Note: the PDK is modified. The flow below ran on ASAP7 with modified .lib files, in which the cells' delays, pin capacitances and power were randomly rescaled. The results are therefore not those of the original ASAP7. The other PDK files (.lef, .gds, wire RC) are unchanged.

[src/rtl/alu_op_sequencer_pkg.sv]
// Shared definitions for the ALU operation sequencer: ALU control bits,
// operation encodings and FSM state encoding.
package alu_op_sequencer_pkg;

  localparam logic [5:0] ZX = 6'd32;
  localparam logic [5:0] NX = 6'd16;
  localparam logic [5:0] ZY = 6'd8;
  localparam logic [5:0] NY = 6'd4;
  localparam logic [5:0] F  = 6'd2;
  localparam logic [5:0] NO = 6'd1;

  typedef enum logic [1:0] {
    OP_MUL  = 2'b00,
    OP_SHL  = 2'b01,
    OP_SUB  = 2'b10,
    OP_PASS = 2'b11
  } op_t;

  typedef enum logic [2:0] {
    S_IDLE,
    S_MUL_ADD,
    S_MUL_DBL,
    S_SHL,
    S_EXEC,
    S_DONE
  } state_t;

  function automatic logic [5:0] alu_ctl(input logic zx, input logic nx,
                                         input logic zy, input logic ny,
                                         input logic f,  input logic no);
    return (zx ? ZX : 6'd0) | (nx ? NX : 6'd0) | (zy ? ZY : 6'd0) |
           (ny ? NY : 6'd0) | (f  ? F  : 6'd0) | (no ? NO : 6'd0);
  endfunction

  // Control words for the ALU passes the sequencer uses.
  localparam logic [5:0] CTL_ZERO = alu_ctl(1'b1, 1'b0, 1'b1, 1'b0, 1'b1, 1'b0);
  localparam logic [5:0] CTL_ADD  = alu_ctl(1'b0, 1'b0, 1'b0, 1'b0, 1'b1, 1'b0);
  localparam logic [5:0] CTL_SUB  = alu_ctl(1'b0, 1'b1, 1'b0, 1'b0, 1'b1, 1'b1);
  localparam logic [5:0] CTL_PASS = alu_ctl(1'b0, 1'b0, 1'b1, 1'b0, 1'b1, 1'b0);

endpackage

[src/rtl/alu_op_sequencer.sv]
// Multi-cycle controller driving the external TTL ALU to perform multiply,
// left shift, subtract and pass-through; the ALU output is fed back each cycle.
module alu_op_sequencer
  import alu_op_sequencer_pkg::*;
#(
  parameter int unsigned WIDTH = 16,
  parameter int unsigned SHW   = 4
) (
  input  logic             clk,
  input  logic             reset_n,
  input  logic             start,
  input  logic [1:0]       op,
  input  logic [WIDTH-1:0] a,
  input  logic [WIDTH-1:0] b,
  output logic             busy,
  output logic             done,
  output logic [WIDTH-1:0] result,
  output logic [WIDTH-1:0] alu_x,
  output logic [WIDTH-1:0] alu_y,
  output logic [5:0]       alu_c,
  input  logic [WIDTH-1:0] alu_out
);

  localparam int unsigned CW = SHW + 1;
  localparam logic [CW-1:0] LAST_ITER = CW'(WIDTH - 1);

  state_t           state;
  op_t              op_q;
  logic [WIDTH-1:0] acc;
  logic [WIDTH-1:0] m;
  logic [WIDTH-1:0] n;
  logic [CW-1:0]    count;

  // SUB/PASS reuse m/n as the latched a/b operands.
  always_comb begin
    alu_x = '0;
    alu_y = '0;
    alu_c = CTL_ZERO;
    case (state)
      S_MUL_ADD: begin
        alu_x = acc;
        alu_y = m;
        alu_c = CTL_ADD;
      end
      S_MUL_DBL, S_SHL: begin
        alu_x = m;
        alu_y = m;
        alu_c = CTL_ADD;
      end
      S_EXEC: begin
        alu_x = m;
        alu_y = n;
        alu_c = (op_q == OP_SUB) ? CTL_SUB : CTL_PASS;
      end
      default: ;
    endcase
  end

  always_ff @(posedge clk or negedge reset_n) begin
    if (!reset_n) begin
      state  <= S_IDLE;
      op_q   <= OP_MUL;
      busy   <= 1'b0;
      done   <= 1'b0;
      result <= '0;
      acc    <= '0;
      m      <= '0;
      n      <= '0;
      count  <= '0;
    end else begin
      done <= 1'b0;
      case (state)
        S_IDLE: begin
          if (start) begin
            op_q <= op_t'(op);
            acc  <= '0;
            m    <= a;
            n    <= b;
            case (op_t'(op))
              OP_MUL: begin
                count <= '0;
                busy  <= 1'b1;
                state <= S_MUL_ADD;
              end
              OP_SHL: begin
                count <= {1'b0, b[SHW-1:0]};
                if (b[SHW-1:0] == '0) begin
                  result <= a;
                  done   <= 1'b1;
                  state  <= S_DONE;
                end else begin
                  busy  <= 1'b1;
                  state <= S_SHL;
                end
              end
              default: begin
                busy  <= 1'b1;
                state <= S_EXEC;
              end
            endcase
          end
        end
        S_MUL_ADD: begin
          if (n[0]) acc <= alu_out;
          state <= S_MUL_DBL;
        end
        S_MUL_DBL: begin
          m     <= alu_out;
          n     <= n >> 1;
          count <= count + CW'(1);
          if (count == LAST_ITER) begin
            result <= acc;
            busy   <= 1'b0;
            done   <= 1'b1;
            state  <= S_DONE;
          end else begin
            state <= S_MUL_ADD;
          end
        end
        S_SHL: begin
          m     <= alu_out;
          count <= count - CW'(1);
          if (count == CW'(1)) begin
            result <= alu_out;
            busy   <= 1'b0;
            done   <= 1'b1;
            state  <= S_DONE;
          end
        end
        S_EXEC: begin
          result <= alu_out;
          busy   <= 1'b0;
          done   <= 1'b1;
          state  <= S_DONE;
        end
        S_DONE: state <= S_IDLE;
        default: state <= S_IDLE;
      endcase
    end
  end

endmodule

[config.mk]
export PLATFORM = asap7
export DESIGN_NAME = alu_op_sequencer
export DESIGN_NICKNAME = d
export VERILOG_FILES = /design/src/rtl/alu_op_sequencer_pkg.sv /design/src/rtl/alu_op_sequencer.sv
export SDC_FILE = /design/constraint.sdc
export NUM_CORES = 1
export LEC_CHECK = 0
export BUFFER_PORTS_ARGS = -buffer_cell BUFx2_ASAP7_75t_R
export CORE_MARGIN = 1
export CORE_UTILIZATION = 58
export CORNER = TC
export CTS_BUF_LIST = BUFx4_ASAP7_75t_R BUFx8_ASAP7_75t_R
export DETAILED_ROUTE_END_ITERATION = 10
export PLACE_DENSITY_LB_ADDON = 0.3
export SETUP_SLACK_MARGIN = 50.0
export SLEW_MARGIN = 5
export SYNTH_ARGS = -nofsm -noshare
export SYNTH_HDL_FRONTEND = slang
export SYNTH_SLANG_ARGS = --single-unit
export TC_NLDM_LIB_FILES = /design/modified/asap7sc7p5t_AO_RVT_TT_nldm_211120.lib /design/modified/asap7sc7p5t_INVBUF_RVT_TT_nldm_220122.lib /design/modified/asap7sc7p5t_OA_RVT_TT_nldm_211120.lib /design/modified/asap7sc7p5t_SIMPLE_RVT_TT_nldm_211120.lib /design/modified/asap7sc7p5t_SEQ_RVT_TT_nldm_220123.lib
[constraint.sdc]
# times in ps, capacitances in fF
create_clock -name clk -period 295 [get_ports clk]
set_clock_uncertainty 15 [all_clocks]
set_input_delay 14.75 -clock clk [delete_from_list [all_inputs] [get_ports clk]]
set_output_delay 14.75 -clock clk [all_outputs]
set_load 3 [all_outputs]
[asap7_excerpts/config.mk]
# Excerpt of asap7/config.mk
# The design's config.mk overrides what is set with ?=.
export DONT_USE_CELLS          = *x1p*_ASAP7* *xp*_ASAP7*
export DONT_USE_CELLS          += SDF* ICG*
export IO_PLACER_H             ?= M4
export IO_PLACER_V             ?= M5
export PLACE_DENSITY ?= 0.60
export MIN_ROUTING_LAYER       ?= M2
export MIN_CLK_ROUTING_LAYER   ?= M4
export MAX_ROUTING_LAYER       ?= M7
[asap7_excerpts/tech.lef]
# Excerpt of asap7/lef/asap7_tech_1x_201209.lef
LAYER M2
  TYPE ROUTING ;
  DIRECTION HORIZONTAL ;
  WIDTH 0.018 ;
  PITCH 0.045 0.036 ;
END M2
LAYER M3
  TYPE ROUTING ;
  DIRECTION VERTICAL ;
  PITCH 0.036 ;
  WIDTH 0.018 ;
END M3
LAYER M4
  TYPE ROUTING ;
  DIRECTION HORIZONTAL ;
  PITCH 0.048 ;
  WIDTH 0.024 ;
END M4
LAYER M5
  TYPE ROUTING ;
  DIRECTION VERTICAL ;
  PITCH 0.048 ;
  WIDTH 0.024 ;
END M5
LAYER M6
  TYPE ROUTING ;
  DIRECTION HORIZONTAL ;
  PITCH 0.064 ;
  WIDTH 0.032 ;
END M6
LAYER M7
  TYPE ROUTING ;
  DIRECTION VERTICAL ;
  PITCH 0.064 ;
  WIDTH 0.032 ;
  TYPE ROUTING ;
  DIRECTION VERTICAL ;
END M7
# Excerpt of asap7/lef/asap7sc7p5t_28_R_1x_220121a.lef
SITE asap7sc7p5t
  CLASS CORE ;
  SIZE 0.054 BY 0.270 ;
END asap7sc7p5t
[asap7_excerpts/setRC.tcl]
# Excerpt of asap7/setRC.tcl
# kohm/um and fF/um, for estimates until the routed wires are extracted.
set_layer_rc -layer M2 -resistance 4.62311E-02 -capacitance 1.84542E-01
set_layer_rc -layer M3 -resistance 3.63251E-02 -capacitance 1.53955E-01
set_layer_rc -layer M4 -resistance 2.03083E-02 -capacitance 1.89434E-01
set_layer_rc -layer M5 -resistance 1.93005E-02 -capacitance 1.71593E-01
set_layer_rc -layer M6 -resistance 1.18619E-02 -capacitance 1.76146E-01
set_layer_rc -layer M7 -resistance 1.25311E-02 -capacitance 1.47030E-01
set_wire_rc -signal -resistance 3.23151E-02 -capacitance 1.73323E-01
set_wire_rc -clock -resistance 5.13971E-02 -capacitance 1.44549E-01
[asap7_excerpts/modified/cells.lib]
/* modified .lib: these are not the original PDK's values */
/* An excerpt, not the whole library; the values are the modified ones that the flow read. It holds,
   for a selection of cell families, the type with the most instances after synthesis of the first
   run. It also covers part of the worst setup path after layout of the first run. Delay tables are
   given for some arcs of that path, cut to the rows and columns near its slews and loads. Where
   several tables fit an arc's edges, the slowest sets its delay; tables that set no delay on this
   path are left out. The other tables are samples, cut to their first index points. All files have
   the units and conditions of the first. Other cells, attributes and tables are omitted. */
/* /design/modified/asap7sc7p5t_AO_RVT_TT_nldm_211120.lib (modified) */
library (asap7sc7p5t_AO_RVT_TT_nldm_211120) {
  delay_model : table_lookup;
  capacitive_load_unit (1,ff);
  leakage_power_unit : "1pW";
  time_unit : "1ps";
  voltage_unit : "1V";
  input_threshold_pct_fall : 50;
  input_threshold_pct_rise : 50;
  nom_voltage : 0.7;
  output_threshold_pct_fall : 50;
  output_threshold_pct_rise : 50;
  slew_lower_threshold_pct_fall : 10;
  slew_lower_threshold_pct_rise : 10;
  slew_upper_threshold_pct_fall : 90;
  slew_upper_threshold_pct_rise : 90;
  lu_table_template (delay_template_7x7_x1) {
    variable_1 : input_net_transition;
    variable_2 : total_output_net_capacitance;
  }
  power_lut_template (power_template_7x7_x1) {
    variable_1 : input_transition_time;
    variable_2 : total_output_net_capacitance;
  }
  cell (AO21x1_ASAP7_75t_R) {
    area : 0.08748;
    leakage_power () {
      value : 243.879;
    }
    pin (Y) {
      direction : output;
      function : "(A1 * A2) + (B)";
      max_capacitance : 46.08;
      timing () {
        related_pin : "A1";
        timing_sense : positive_unate;
        timing_type : combinational;
        cell_rise (delay_template_7x7_x1) {
          index_1 ("5, 10, 20");
          index_2 ("0.72, 1.44");
          values ( \
            "13.9677, 16.7091", \
            "14.8958, 17.6359", \
            "16.6006, 19.3436" \
          );
        }
      }
      internal_power () {
        related_pin : "B";
        when : "(!A1 * !A2)";
        rise_power (power_template_7x7_x1) {
          index_1 ("5, 10");
          index_2 ("0.72, 1.44");
          values ( \
            "0.172833, 0.179765", \
            "0.16572, 0.17226" \
          );
        }
      }
    }
    pin (A1) {
      direction : input;
      capacitance : 0.633868;
      rise_capacitance : 0.633868;
      fall_capacitance : 0.624126;
    }
    pin (A2) {
      direction : input;
      capacitance : 0.649823;
      rise_capacitance : 0.649823;
      fall_capacitance : 0.649355;
    }
    pin (B) {
      direction : input;
      capacitance : 0.65064;
      rise_capacitance : 0.643541;
      fall_capacitance : 0.65064;
    }
  }
}
/* /design/modified/asap7sc7p5t_INVBUF_RVT_TT_nldm_220122.lib (modified) */
library (asap7sc7p5t_INVBUF_RVT_TT_nldm_211120) {
  lu_table_template (delay_template_7x7_x1) {
    variable_1 : input_net_transition;
    variable_2 : total_output_net_capacitance;
  }
  cell (BUFx2_ASAP7_75t_R) {
    area : 0.0729;
    leakage_power () {
      value : 165.075;
    }
    pin (Y) {
      direction : output;
      function : "A";
      max_capacitance : 92.16;
    }
    pin (A) {
      direction : input;
      capacitance : 0.737305;
      rise_capacitance : 0.737305;
      fall_capacitance : 0.737237;
    }
  }
  cell (BUFx3_ASAP7_75t_R) {
    area : 0.08748;
    pin (Y) {
      direction : output;
      function : "A";
      max_capacitance : 92.16;
      timing () {
        related_pin : "A";
        timing_sense : positive_unate;
        timing_type : combinational;
        cell_rise (delay_template_7x7_x1) {
          index_1 ("5, 10, 20, 40, 80");
          index_2 ("1.44, 2.88, 5.76");
          values ( \
            "13.0355, 15.0815, 18.6697", \
            "14.5418, 16.5776, 20.1635", \
            "17.3394, 19.355, 22.9168", \
            "21.783, 23.8586, 27.4801", \
            "27.7808, 29.9694, 33.6244" \
          );
        }
      }
    }
    pin (A) {
      direction : input;
      capacitance : 0.868834;
      rise_capacitance : 0.868834;
      fall_capacitance : 0.868801;
    }
  }
  cell (INVx1_ASAP7_75t_R) {
    area : 0.04374;
    leakage_power () {
      value : 77.7614;
    }
    pin (Y) {
      direction : output;
      function : "!A";
      max_capacitance : 46.08;
    }
    pin (A) {
      direction : input;
      capacitance : 0.719116;
      rise_capacitance : 0.719116;
      fall_capacitance : 0.718791;
    }
  }
  cell (INVx4_ASAP7_75t_R) {
    area : 0.08748;
    pin (Y) {
      direction : output;
      function : "!A";
      max_capacitance : 184.32;
      timing () {
        related_pin : "A";
        timing_sense : negative_unate;
        timing_type : combinational;
        cell_fall (delay_template_7x7_x1) {
          index_1 ("10, 20");
          index_2 ("2.88, 5.76, 11.52");
          values ( \
            "5.47134, 7.34618, 10.8363", \
            "7.16869, 9.66521, 13.5077" \
          );
        }
      }
    }
    pin (A) {
      direction : input;
      capacitance : 2.71028;
      rise_capacitance : 2.70988;
      fall_capacitance : 2.71028;
    }
  }
}
/* /design/modified/asap7sc7p5t_OA_RVT_TT_nldm_211120.lib (modified) */
library (asap7sc7p5t_OA_RVT_TT_nldm_211120) {
  lu_table_template (delay_template_7x7_x1) {
    variable_1 : input_net_transition;
    variable_2 : total_output_net_capacitance;
  }
  power_lut_template (power_template_7x7_x1) {
    variable_1 : input_transition_time;
    variable_2 : total_output_net_capacitance;
  }
  cell (OAI22x1_ASAP7_75t_R) {
    area : 0.1458;
    leakage_power () {
      value : 262.157;
    }
    pin (Y) {
      direction : output;
      function : "(!A1 * !A2) + (!B1 * !B2)";
      max_capacitance : 46.08;
      timing () {
        related_pin : "A2";
        timing_sense : negative_unate;
        timing_type : combinational;
        when : "(!A1 * B1 * !B2)";
        cell_rise (delay_template_7x7_x1) {
          index_1 ("10, 20, 40");
          index_2 ("0.72, 1.44, 2.88");
          values ( \
            "6.88583, 8.67129, 12.119", \
            "8.66356, 10.5235, 13.9541", \
            "11.1157, 13.6425, 17.8137" \
          );
        }
      }
      internal_power () {
        related_pin : "B2";
        when : "(!A1 * A2 * !B1)";
        rise_power (power_template_7x7_x1) {
          index_1 ("5, 10, 20");
          index_2 ("0.72, 1.44");
          values ( \
            "0.398195, 0.399065", \
            "0.391892, 0.392044", \
            "0.386582, 0.38868" \
          );
        }
      }
    }
    pin (A1) {
      direction : input;
      capacitance : 1.35924;
      rise_capacitance : 1.33886;
      fall_capacitance : 1.35924;
    }
    pin (A2) {
      direction : input;
      capacitance : 1.53441;
      rise_capacitance : 1.53441;
      fall_capacitance : 1.53199;
    }
    pin (B1) {
      direction : input;
      capacitance : 1.24301;
      rise_capacitance : 1.24088;
      fall_capacitance : 1.24301;
    }
    pin (B2) {
      direction : input;
      capacitance : 1.42467;
      rise_capacitance : 1.42467;
      fall_capacitance : 1.405;
    }
  }
}
/* /design/modified/asap7sc7p5t_SIMPLE_RVT_TT_nldm_211120.lib (modified) */
library (asap7sc7p5t_SIMPLE_RVT_TT_nldm_211120) {
  lu_table_template (delay_template_7x7_x1) {
    variable_1 : input_net_transition;
    variable_2 : total_output_net_capacitance;
  }
  cell (AND2x2_ASAP7_75t_R) {
    area : 0.08748;
    leakage_power () {
      value : 155.777;
    }
    pin (Y) {
      direction : output;
      function : "(A * B)";
      max_capacitance : 92.16;
      timing () {
        related_pin : "A";
        timing_sense : positive_unate;
        timing_type : combinational;
        cell_rise (delay_template_7x7_x1) {
          index_1 ("5, 10");
          index_2 ("1.44, 2.88");
          values ( \
            "14.52, 17.1975", \
            "15.4251, 18.0945" \
          );
        }
      }
    }
    pin (A) {
      direction : input;
      capacitance : 0.584824;
      rise_capacitance : 0.584824;
      fall_capacitance : 0.568825;
    }
    pin (B) {
      direction : input;
      capacitance : 0.63685;
      rise_capacitance : 0.63649;
      fall_capacitance : 0.63685;
    }
  }
  cell (NAND2x1_ASAP7_75t_R) {
    area : 0.08748;
    leakage_power () {
      value : 138.678;
    }
    pin (Y) {
      direction : output;
      function : "(!A) + (!B)";
      max_capacitance : 46.08;
      timing () {
        related_pin : "A";
        timing_sense : negative_unate;
        timing_type : combinational;
        cell_rise (delay_template_7x7_x1) {
          index_1 ("5, 10");
          index_2 ("0.72, 1.44, 2.88");
          values ( \
            "7.78283, 10.006, 14.3421", \
            "9.06937, 11.3655, 15.6871" \
          );
        }
      }
    }
    pin (A) {
      direction : input;
      capacitance : 1.31694;
      rise_capacitance : 1.31694;
      fall_capacitance : 1.26878;
    }
    pin (B) {
      direction : input;
      capacitance : 1.31714;
      rise_capacitance : 1.31516;
      fall_capacitance : 1.31714;
    }
  }
  cell (NOR2x1_ASAP7_75t_R) {
    area : 0.08748;
    leakage_power () {
      value : 125.556;
    }
    pin (Y) {
      direction : output;
      function : "(!A * !B)";
      max_capacitance : 46.08;
      timing () {
        related_pin : "A";
        timing_sense : negative_unate;
        timing_type : combinational;
        cell_rise (delay_template_7x7_x1) {
          index_1 ("5, 10, 20");
          index_2 ("0.72, 1.44");
          values ( \
            "6.17244, 8.03836", \
            "7.17242, 9.05307", \
            "8.76012, 10.8528" \
          );
        }
      }
    }
    pin (A) {
      direction : input;
      capacitance : 0.991346;
      rise_capacitance : 0.954106;
      fall_capacitance : 0.991346;
    }
    pin (B) {
      direction : input;
      capacitance : 1.00701;
      rise_capacitance : 1.00701;
      fall_capacitance : 1.00456;
    }
  }
  cell (OR3x1_ASAP7_75t_R) {
    area : 0.08748;
    leakage_power () {
      value : 92.8593;
    }
    pin (Y) {
      direction : output;
      function : "(A) + (B) + (C)";
      max_capacitance : 46.08;
    }
    pin (A) {
      direction : input;
      capacitance : 0.567849;
      rise_capacitance : 0.567849;
      fall_capacitance : 0.565836;
    }
    pin (B) {
      direction : input;
      capacitance : 0.53094;
      rise_capacitance : 0.520073;
      fall_capacitance : 0.53094;
    }
    pin (C) {
      direction : input;
      capacitance : 0.531214;
      rise_capacitance : 0.519334;
      fall_capacitance : 0.531214;
    }
  }
  cell (OR3x2_ASAP7_75t_R) {
    area : 0.10206;
    pin (Y) {
      direction : output;
      function : "(A) + (B) + (C)";
      max_capacitance : 92.16;
      timing () {
        related_pin : "A";
        timing_sense : positive_unate;
        timing_type : combinational;
        cell_fall (delay_template_7x7_x1) {
          index_1 ("5, 10");
          index_2 ("5.76, 11.52, 23.04");
          values ( \
            "24.3469, 30.5143, 41.5814", \
            "24.9383, 31.1179, 42.1938" \
          );
        }
      }
    }
    pin (A) {
      direction : input;
      capacitance : 0.567802;
      rise_capacitance : 0.567802;
      fall_capacitance : 0.567088;
    }
    pin (B) {
      direction : input;
      capacitance : 0.529068;
      rise_capacitance : 0.518151;
      fall_capacitance : 0.529068;
    }
    pin (C) {
      direction : input;
      capacitance : 0.557251;
      rise_capacitance : 0.546139;
      fall_capacitance : 0.557251;
    }
  }
  cell (TIEHIx1_ASAP7_75t_R) {
    area : 0.04374;
    leakage_power () {
      value : 0.806686;
    }
    pin (H) {
      direction : output;
      function : "1";
    }
  }
  cell (XNOR2x2_ASAP7_75t_R) {
    area : 0.16038;
    leakage_power () {
      value : 257.825;
    }
    pin (Y) {
      direction : output;
      function : "(A * B) + (!A * !B)";
      max_capacitance : 92.16;
      timing () {
        related_pin : "A";
        timing_sense : positive_unate;
        timing_type : combinational;
        when : "B";
        cell_rise (delay_template_7x7_x1) {
          index_1 ("5, 10, 20");
          index_2 ("1.44, 2.88, 5.76");
          values ( \
            "15.8643, 18.5416, 23.1395", \
            "16.7008, 19.3777, 23.9765", \
            "18.3294, 20.9975, 25.5792" \
          );
        }
      }
    }
    pin (A) {
      direction : input;
      capacitance : 1.32281;
      rise_capacitance : 1.31701;
      fall_capacitance : 1.32281;
    }
    pin (B) {
      direction : input;
      capacitance : 1.27887;
      rise_capacitance : 1.27887;
      fall_capacitance : 1.13665;
    }
  }
}
/* /design/modified/asap7sc7p5t_SEQ_RVT_TT_nldm_220123.lib (modified) */
library (asap7sc7p5t_SEQ_RVT_TT_nldm_220123) {
  lu_table_template (delay_template_7x7) {
    variable_1 : input_net_transition;
    variable_2 : total_output_net_capacitance;
  }
  power_lut_template (passive_power_template_7x1) {
    variable_1 : input_transition_time;
  }
  cell (DFFASRHQNx1_ASAP7_75t_R) {
    area : 0.37908;
    leakage_power () {
      value : 392.435;
    }
    pin (QN) {
      direction : output;
      function : "IQN";
      max_capacitance : 46.08;
      timing () {
        related_pin : "CLK";
        timing_sense : non_unate;
        timing_type : rising_edge;
        cell_rise (delay_template_7x7) {
          index_1 ("20, 40");
          index_2 ("0.72, 1.44, 2.88");
          values ( \
            "52.4205, 57.2585, 65.1873", \
            "57.609, 62.4323, 70.3712" \
          );
        }
      }
    }
    pin (CLK) {
      direction : input;
      capacitance : 0.546221;
      rise_capacitance : 0.546221;
      fall_capacitance : 0.544093;
      internal_power () {
        when : "(!D * !RESETN * !SETN * !QN)";
        rise_power (passive_power_template_7x1) {
          index_1 ("5, 10");
          values ( \
            "0.432563, 0.427855" \
          );
        }
      }
    }
    pin (D) {
      direction : input;
      capacitance : 0.662781;
      rise_capacitance : 0.662781;
      fall_capacitance : 0.659331;
    }
    pin (RESETN) {
      direction : input;
      capacitance : 0.872952;
      rise_capacitance : 0.872952;
      fall_capacitance : 0.870042;
    }
    pin (SETN) {
      direction : input;
      capacitance : 1.27375;
      rise_capacitance : 1.27114;
      fall_capacitance : 1.27375;
    }
    ff (IQN,IQNN) {
      clear : "!SETN";
      clocked_on : "CLK";
      next_state : "!D";
      preset : "!RESETN";
    }
  }
}
(results with the modified .lib)
Word-level counts from Yosys, hierarchy flattened
Index checks and enable logic that the tools add are counted.
{"block": "classes", "n_addsub": 2, "n_eq_ne": 16, "n_mux": 38, "reduce_logical": 19}
{"operator": "case mux 16 bit (2 select lines)", "count": 5}
{"operator": "two-way mux 16 bit", "count": 9}
{"operator": "case mux 16 bit (4 select lines)", "count": 1}
{"operator": "case mux 3 bit (5 select lines)", "count": 1}
{"operator": "case mux 5 bit (3 select lines)", "count": 1}
{"operator": "two-way mux 3 bit", "count": 4}
{"operator": "case mux 6 bit (2 select lines)", "count": 1}
{"operator": "two-way mux 1 bit", "count": 10}
{"operator": "two-way mux 5 bit", "count": 2}
{"operator": "!= test 2 bit, second input constant", "count": 5}
{"operator": "case mux 5 bit (2 select lines)", "count": 1}
{"operator": "case mux 1 bit (4 select lines)", "count": 2}
{"operator": "AND reduction 2 bit", "count": 4}
{"operator": "== test 3 x 2 -> 1 bit, second input constant", "count": 2}
{"operator": "case mux 3 bit (2 select lines)", "count": 1}
{"operator": "AND reduction 3 bit", "count": 2}
{"operator": "AND reduction 6 bit", "count": 1}
{"operator": "nonzero test 2 bit", "count": 3}
{"operator": "OR reduction 3 bit", "count": 2}
{"operator": "adder 5 x 1 -> 5 bit, second input constant", "count": 1}
{"operator": "== test 5 x 1 -> 1 bit, second input constant", "count": 1}
{"operator": "== test 5 x 4 -> 1 bit, second input constant", "count": 1}
{"operator": "AND reduction 5 bit", "count": 1}
{"operator": "subtractor 5 x 1 -> 5 bit, second input constant", "count": 1}
{"operator": "13 further kinds", "count": 13}
{"block": "totals", "regBits": 76, "input_bits": 53, "wordCells": 84}

Depth between registers and ports, before layout
Gate-level depths: netlist of the first run.
{"block": "logic_depth", "ltp_word": 5, "ltp_mapped": 9}

Least setup slack after synthesis of the first run
Ideal clock, no wire load.
{"block": "synth_timing", "path_kind": "register to register", "start": "reg state[1]", "end": "reg result[10]", "setup_ps": 17.3, "arrival_ps": 236.3, "required_ps": 262.7, "path_slack_ps": 26.4, "stages_incl_launch_ff": 10, "path_buffers": 3, "path_cell_list": "DFFASRHQNx1 > INVx4 > AND3x2 > BUFx6f > AOI22x1 > AO22x2 > BUFx6f > BUFx12f > AOI211x1 > AO21x2"}
{"block": "synth_between", "elab_chain_cells": 3, "elab_cells_between_ends": 12, "classes_between": "eq/ne: 8; mux: 1; reduce/logical: 3"}
{"item": "start: declaration", "line": "alu_op_sequencer.sv:27", "source": "state_t state;"}
{"item": "start signal: assignment", "line": "alu_op_sequencer.sv:61", "source": "state <= S_IDLE;"}
{"item": "start signal: assignment", "line": "alu_op_sequencer.sv:83", "source": "state <= S_MUL_ADD;"}
{"item": "start signal: assignment", "line": "alu_op_sequencer.sv:90", "source": "state <= S_DONE;"}
{"item": "== test 3 x 2 -> 1 bit, or another cell as far along", "line": "alu_op_sequencer.sv:72", "source": "case (state)"}
{"item": "nonzero test 4 bit (no source line), or another cell as far along"}
{"item": "AND reduction 6 bit (no source line)"}
{"item": "end signal: assignment", "line": "alu_op_sequencer.sv:124", "source": "result <= alu_out;"}
{"item": "end signal: assignment", "line": "alu_op_sequencer.sv:131", "source": "result <= alu_out;"}
{"item": "end: declaration", "line": "alu_op_sequencer.sv:17", "source": "output logic [WIDTH-1:0] result,"}
Parallel ways exist; a longest one is shown, timed or not.
A chain may end at the register's enable or synchronous reset.

Worst setup path in the final report of the first run
{"block": "layout_timing", "start": "reg state[1]", "end": "out alu_x[9]"}
{"block": "layout_between", "elab_chain_cells": 3, "elab_cells_between_ends": 6, "classes_between": "eq/ne: 4; mux: 1; reduce/logical: 1"}
{"item": "== test 3 x 2 -> 1 bit or == test 3 bit (tied branches)", "line": "alu_op_sequencer.sv:39", "source": "case (state)"}
{"item": "OR reduction 3 bit (no source line)"}
{"item": "case mux 16 bit (2 select lines) *", "line": "alu_op_sequencer.sv:39"}
{"item": "end: declaration", "line": "alu_op_sequencer.sv:18", "source": "output logic [WIDTH-1:0] alu_x,"}
Every way passes the cells marked *; elsewhere a longest branch is shown, timed or not.

Use of the excerpt's cells after synthesis of the first run
{"cell": "DFFASRHQNx1", "count": 76, "area_um2": 28.810}
{"cell": "INVx1", "count": 60, "area_um2": 2.624}
{"cell": "OAI22x1", "count": 48, "area_um2": 6.998}
{"cell": "AO21x1", "count": 31, "area_um2": 2.712}
{"cell": "BUFx2", "count": 30, "area_um2": 2.187}
{"cell": "NAND2x1", "count": 26, "area_um2": 2.274}
{"cell": "OR3x1", "count": 21, "area_um2": 1.837}
{"cell": "NOR2x1", "count": 18, "area_um2": 1.575}
{"cell": "AND2x2", "count": 10, "area_um2": 0.875}
{"cell": "BUFx3", "count": 8, "area_um2": 0.700}
{"cell": "XNOR2x2", "count": 1, "area_um2": 0.160}
{"cell": "INVx4", "count": 1, "area_um2": 0.087}
{"cell": "TIEHIx1", "count": 1, "area_um2": 0.044}
{"cell": "other types (27)", "count": 176, "area_um2": 21.899}
{"cell": "total", "count": 507, "area_um2": 72.783}

Cell delays on the worst setup path of the routed design of the first run
With extracted wires. A load is pins plus wire; the timer also models wire resistance, so a delay can differ from the table's value at that load.
{"block": "layout_launch", "path_kind": "register to output", "launch_clk_at_ps": 59.8}
{"cell": "DFFASRHQNx1", "pins": "CLK -> QN", "edge_in_out": "rise -> rise", "wire_delay_in_ps": 0.0, "in_slew_ps": 25.0, "fanout": 2, "output_load_fF": 2.20, "cell_delay_ps": 62.6, "t_out_ps": 122.4}
{"cell": "BUFx3", "pins": "A -> Y", "edge_in_out": "rise -> rise", "wire_delay_in_ps": 0.1, "in_slew_ps": 31.3, "fanout": 1, "output_load_fF": 2.77, "cell_delay_ps": 21.6, "t_out_ps": 144.2}
{"cell": "INVx4", "pins": "A -> Y", "edge_in_out": "rise -> fall", "wire_delay_in_ps": 0.2, "in_slew_ps": 11.2, "fanout": 4, "output_load_fF": 6.68, "cell_delay_ps": 8.0, "t_out_ps": 152.4}
{"cell": "BUFx12f", "pins": "A -> Y", "edge_in_out": "fall -> fall", "wire_delay_in_ps": 0.5, "in_slew_ps": 10.8, "fanout": 2, "output_load_fF": 2.55, "cell_delay_ps": 14.5, "t_out_ps": 167.4}
{"cell": "OR3x2", "pins": "A -> Y", "edge_in_out": "fall -> fall", "wire_delay_in_ps": 0.3, "in_slew_ps": 5.5, "fanout": 4, "output_load_fF": 8.95, "cell_delay_ps": 27.1, "t_out_ps": 194.7}
{"cell": "BUFx12f", "pins": "A -> Y", "edge_in_out": "fall -> fall", "wire_delay_in_ps": 1.6, "in_slew_ps": 24.7, "fanout": 12, "output_load_fF": 19.15, "cell_delay_ps": 20.9, "t_out_ps": 217.2}
{"cell": "OAI22x1", "pins": "A2 -> Y", "edge_in_out": "fall -> rise", "wire_delay_in_ps": 7.8, "in_slew_ps": 29.0, "fanout": 1, "output_load_fF": 1.38, "cell_delay_ps": 11.7, "t_out_ps": 236.7}
{"cell": "BUFx3", "pins": "A -> Y", "edge_in_out": "rise -> rise", "wire_delay_in_ps": 0.2, "in_slew_ps": 19.3, "fanout": 1, "output_load_fF": 3.15, "cell_delay_ps": 19.4, "t_out_ps": 256.3}
{"block": "layout_capture", "arrival_ps": 256.5, "required_ps": 265.2, "path_slack_ps": 8.7}

(results with the modified .lib)
==> run summary, run 1 <==
Yosys warnings: 1
Fin. max-slew vios: 0
Hold_ws: 2.22 ps
Root Driver: BUFx4
Diode count: 0
Final setup viols: 0
IO Count: 109
RR Startpoint: state[1]
Seq/Total Area, Yosys: 39.6%
Clk pwr share: 5.9%
Initial Util: 59.1%
RSZ-0062 raised after global routing: yes
Row count: 41
Asr flop ratio synth: 100%
Die X: 13.2 um
Synthesis-to-layout area growth: 48.2%
Core footprint: 123 um^2
Actual slew at the worst max-slew pin: 147 ps
NetSw: 1.42 mW
Crit path launch type: register
Share of layout cells above drive strength 1: 50.5%
CP arrival: 257 ps
Vias: 7603
Slowest cell delay on critical path: 63 ps
Die area: 174 um^2
GP Congestion: 0.563
Cells after DPL: 747
Clock latency on the worst-skew pair: 60 ps
Post-synthesis register bit count: 76
DRT M2 WL: 693 um
Internal power: 1.86 mW
Pleak: 114 nW
Clock Sinks: 76
Total iterations of the first detailed-routing run: 4
Layout fillers: 422
DR WL M4: 450 um
M3 Wirelength: 1.29 mm
Worst-path clk slew: 25 ps
Slew HR: 54.1%
Crit share post-route: 97.0%
Total GRT Usage: 15.7%
Unique cell type count in the Yosys netlist: 40
Post-DR vias/cell: 7.69
Mean Syn Cell Area: 0.144 um^2
Die Y: 13.2 um
CP Cell Sequence: BUFx3, INVx4, BUFx12f, OR3x2, BUFx12f, OAI22x1, BUFx3
CTS tree: done
Seq pwr share: 28.9%
Setup TNS: 0 ps
H-Tree Depth: 3
I/O Buffers: 106
Tightest Hold Check Type: input pin to register
Dominant synthesized flop cell: DFFASRHQNx1
Tmin final: 286 ps
Number of global-route vias before repair: 6757
Worst EP required: 265 ps
Worst Path Max Fanout: 12
Drt wl/cell: 2.59 um
Starting DRT DRC Count: 266
Critical-path top delay cell: DFFASRHQNx1
Post-Route WL: 2.56 mm
Global route overflow: 0
Cells after Synth: 507
Kind of critical path: register to primary output
Worst Setup SP: state[1]
Worst Hold Launch: alu_out[6]
Delay-heaviest family, CP: buffers and inverters
Post-route DRC: 0
Sw frac: 43.2%
Max-Cap Viols: 0
Worst vdd rail ir drop: 0.0214 V
Crit path buf inv count: 5
First-pass GRT wire length: 3.47 mm
Fmax: 3490 MHz
Status: complete, no violations
Pwr dens: 30400 nW/um^2
Syn Std Cell Area: 72.8 um^2
Antenna Violating Nets Remaining: 0
Logic pwr share: 65.2%
Hold Fails Final Rpt: 0
Hpwl dp: 1.30 mm
# nets final: 955
Fin cells: 989
CTS buffer count: 9
Largest net degree at the start of global routing: 56
CTS Buffer Depth: 2
Crit end category: primary output
## cell usage in the layout, fill, tap and decap left out, types with 9 or more instances in the layout
| master | count |
|---|---|
| BUFx6f | 28 |
| OA21x2 | 23 |
| AO21x2 | 14 |
| DFFASRHQNx1 | 76 |
| INVx1 | 59 |
| NOR2x1 | 18 |
| TIEHIx1 | 77 |
| OA22x2 | 16 |
| BUFx4 | 9 |
| BUFx2 | 236 |
| NAND2x1 | 22 |
| BUFx3 | 72 |
| AO21x1 | 30 |
| OAI21x1 | 18 |
| OAI22x1 | 48 |
| OR3x1 | 20 |
| AO22x1 | 16 |
| AOI21x1 | 17 |
| AOI211x1 | 16 |
| AO32x1 | 15 |
## Yosys cell counts, types with 2 or more instances
master | instances | area (um^2)
AND2x2 | 10 | 0.875
OA22x2 | 16 | 2.33
AOI22x1 | 2 | 0.292
NAND2x1 | 26 | 2.27
BUFx12f | 2 | 0.525
OA21x2 | 22 | 2.25
AO22x1 | 16 | 2.10
AO21x1 | 31 | 2.71
AOI211x1 | 16 | 2.80
AND3x1 | 8 | 0.700
OR4x1 | 2 | 0.204
OAI22x1 | 48 | 7.00
OAI21x1 | 18 | 2.10
BUFx6f | 4 | 0.583
AOI21x1 | 17 | 1.98
AO32x1 | 15 | 1.75
AND5x1 | 2 | 0.233
AND3x2 | 2 | 0.204
AO221x1 | 3 | 0.437
BUFx2 | 30 | 2.19
DFFASRHQNx1 | 76 | 28.8
INVx1 | 60 | 2.62
NOR2x1 | 18 | 1.57
BUFx3 | 8 | 0.700
OR2x2 | 4 | 0.350
OR3x1 | 21 | 1.84
OA211x2 | 5 | 0.583
AO21x2 | 13 | 1.33
## cell type report
| class | instances | area [um^2] | share of cell area (%) |
|---|---|---|---|
| Multi-Input combinational cell | 329 | 39.2 | 36.4 |
| Tap cell | 82 | 2.39 | 2.22 |
| Inverter | 61 | 2.73 | 2.53 |
| Clock buffer | 9 | 0.919 | 0.851 |
| Clock inverter | 7 | 0.510 | 0.473 |
| Sequential cell | 76 | 28.8 | 26.7 |
| Tie cell | 78 | 3.41 | 3.16 |
| Timing Repair Buffer | 347 | 29.9 | 27.7 |
## through the flow
step                      cell area (um^2)  power, mW  utilization, %  setup WS [ps]
after global placement                84.5       2.56            68.7           30.9
after CTS                              104       3.06            84.4           19.1
final                                  108       3.28            87.6           8.71
after detailed placement              84.5       2.58            68.7           24.8
after floorplan                       76.4       2.33               -           29.5
after global routing                   108       3.33            87.6           5.69
## final timing paths
kind / end / slack, ps / cells past startpoint
max: alu_x[9] / 9 / 7
min: result[6] / 2 / 6
max reg2reg: m[1] / 15 / 10
min reg2reg: acc[2] / 41 / 1
max in group asynchronous: count[3] / 210 / 6
min in group asynchronous: result[8] / 2 / 5
## power groups by stage
stage / clock (mW) / combinational (mW) / sequential (mW)
finish: 0.195 / 2.14 / 0.947
global route: 0.202 / 2.18 / 0.950
CTS: 0.192 / 1.93 / 0.936
detailed placement: 0 / 1.63 / 0.951
global placement: 0 / 1.61 / 0.948
floorplan: 0 / 1.40 / 0.935
## worst min-delay path, stage by stage
cell and delay [ps]:
BUFx2 13, BUFx2 16, OA22x2 15, OAI22x1 7, AOI211x1 8, AO21x2 17
## registers in the layout, summed over array words and instances, names as in the netlist
name,flops
m,16
busy,1
result,16
n,16
state,3
acc,16
done,1
count,5
op_q,2
## repair_timing
action | in CTS | in global routing
pin swaps | 11 | 21
setup buffers | 27 | 16
endpoints found under the hold margin | 95 | 4
hold buffers | 161 | 4
gates resized for setup | 87 | 38
gates cloned | 11 | 7
endpoints found under the setup margin | 101 | 107
## per-layer routing
layer,vias up,GRT usage [%],share of wire (%)
M4,129,5.38,18
M3,968,32.3,50
M2,3951,33.3,27
M5,3,6.07,5.0
M7,-,0,0.039
M6,3,0,0
M1,2549,-,-
## kinds of logic (layout without fill, tap and decap cells)
family / count (synthesis) / count (layout) / synth area share [%]
XOR/XNOR: 2 / 2 / 0.441
AND/OR/NAND/NOR: 95 / 101 / 11.7
buffers and inverters: 107 / 424 / 9.54
other: 2 / 78 / 0.120
flip-flops: 76 / 76 / 39.6
AO/OA/AOI/OAI: 225 / 226 / 38.6
Power figures use the tool's default switching activity.
==> run 2: changes to the inputs <==
--- a/config.mk
+++ b/config.mk
@@ -7,7 +7,7 @@
 export LEC_CHECK = 0
 export BUFFER_PORTS_ARGS = -buffer_cell BUFx2_ASAP7_75t_R
 export CORE_MARGIN = 1
-export CORE_UTILIZATION = 58
+export CORE_UTILIZATION = 30
 export CORNER = TC
 export CTS_BUF_LIST = BUFx4_ASAP7_75t_R BUFx8_ASAP7_75t_R
 export DETAILED_ROUTE_END_ITERATION = 10
(results with the modified .lib)
==> run summary, run 2 (synthesized netlist as in run 1, its figures left out) <==
Slew HR: 43.6%
Post-Route WL: 2.20 mm
Root Driver: BUFx4
Post-DR vias/cell: 6.83
Diode count: 0
CTS tree: done
Pwr dens: 29500 nW/um^2
Fin. max-slew vios: 0
Number of global-route vias before repair: 6313
CTS Buffer Depth: 2
Kind of critical path: register to register
Crit end category: register
CTS buffer count: 9
CP arrival: 306 ps
Max-Cap Viols: 0
Worst vdd rail ir drop: 0.0127 V
Synthesis-to-layout area growth: 47.2%
Crit path launch type: register
Gr busiest metal: M2
Actual slew at the worst max-slew pin: 181 ps
Pleak: 111 nW
I/O Buffers: 106
Final setup viols: 0
Hpwl dp: 1.42 mm
Post-DP Area: 85.2 um^2
Fmax: 3590 MHz
Tmin final: 279 ps
Status: complete, no violations
Layout fillers: 1213
Share of layout cells above drive strength 1: 50.3%
Initial Util: 30.5%
Total iterations of the first detailed-routing run: 4
Vias: 6895
Commonest cells after routing, fill and taps aside: BUFx2, TIEHIx1, DFFASRHQNx1
Die Y: 17.6 um
Row count: 57
Die area: 309 um^2
# nets final: 943
Design area: 107 um^2
Hold Fails Final Rpt: 0
Worst EP required: 323 ps
Area of the multi-input gates: 38.5 um^2
Clock Sinks: 76
First-pass GRT wire length: 3.28 mm
Antenna Violating Nets Remaining: 0
Worst-path clk slew: 23 ps
Commonest non-fill, non-tap cell in the layout: BUFx2
Core footprint: 239 um^2
Register area: 28.8 um^2
Die X: 17.6 um
M3 Use GR: 17.4%
Starting DRT DRC Count: 213
RSZ-0062 raised after global routing: yes
GP Congestion: 0.565
Total GRT Usage: 8.41%
Crit share post-route: 94.5%
Tightest Hold Check Type: input pin to register
Drt wl/cell: 2.18 um
Clock latency on the worst-skew pair: 59 ps
Global route overflow: 0
IO Count: 109
M2 GRT Util: 18.8%
H-Tree Depth: 3
Largest net degree at the start of global routing: 40
Setup TNS: 0 ps
Grt M4 use: 1.91%
Worst Path Max Fanout: 5
Post-route DRC: 0
==> run 2: path summary, 6_finish.rpt <==
kind                          start        end  slack, ps  cells past startpoint
max                        state[1]  result[8]         16                     10
min                            b[3]       n[3]          2                      6
max reg2reg                state[1]  result[8]         16                     10
min reg2reg                  acc[3]     acc[3]         40                      1
max in group asynchronous   reset_n    op_q[1]        150                      7
min in group asynchronous   reset_n  result[8]          9                      6
==> run 2: area by class of cell <==
class                   count  share of cell area [%]
clock inverters             6                   0.435
flip-flops and latches     76                    26.9
clock buffers              10                    1.02
multi-input cells         324                    36.0
inverters                  61                    2.59
repair buffers            340                    26.8
tie cells                  78                    3.18
well taps                 114                    3.10
==> run 2: layer usage <==
layer	routed length (um)	share of wire (%)	vias to the layer above
M7	0	0	-
M6	0	0	0
M5	86	3.9	0
M4	199	9.0	93
M3	1120	51	519
M2	797	36	3764
M1	-	-	2519
==> run 2: what timing repair did <==
| item | 4_1_cts | 5_1_grt |
|---|---|---|
| hold buffers | 163 | 2 |
| setup endpoints to repair | 105 | 96 |
| cloned | 5 | 5 |
| hold endpoints to repair | 151 | 2 |
| pin swaps | 13 | 16 |
| setup buffers | 24 | 16 |
| resized for setup | 64 | 30 |
==> run 2: metrics by stage <==
step | power (mW) | std cells | hold WS [ps] | utilization, % | worst slack (ps)
2_1_floorplan | 2.33 | 583 | -19.9 | - | 29.5
3_3_place_gp | 2.58 | 778 | 20.1 | 35.7 | 21.5
3_5_place_dp | 2.59 | 778 | 20.7 | 35.7 | 15.6
4_1_cts | 3.02 | 986 | 0.531 | 43.4 | 26.0
5_1_grt | 3.24 | 1009 | 1.27 | 44.9 | 10.8
6_report | 3.16 | 1009 | 2.19 | 44.9 | 16.3
==> run 2: worst max-delay path, cell delays in order (launching register included) <==
cell and delay, ps:
DFFASRHQNx1 57, BUFx3 23, BUFx6f 17, NAND2x2 11, BUFx6f 18, AO21x1 21, AO22x2 33, BUFx6f 20
BUFx12f 14, AOI211x1 12, AO21x2 18
==> run 2: power by group <==
group | internal [mW] | switching (mW) | total [mW]
Sequential | 0.777 | 0.156 | 0.933
Clock | 0.0694 | 0.133 | 0.202
Combinational | 0.972 | 1.05 | 2.03
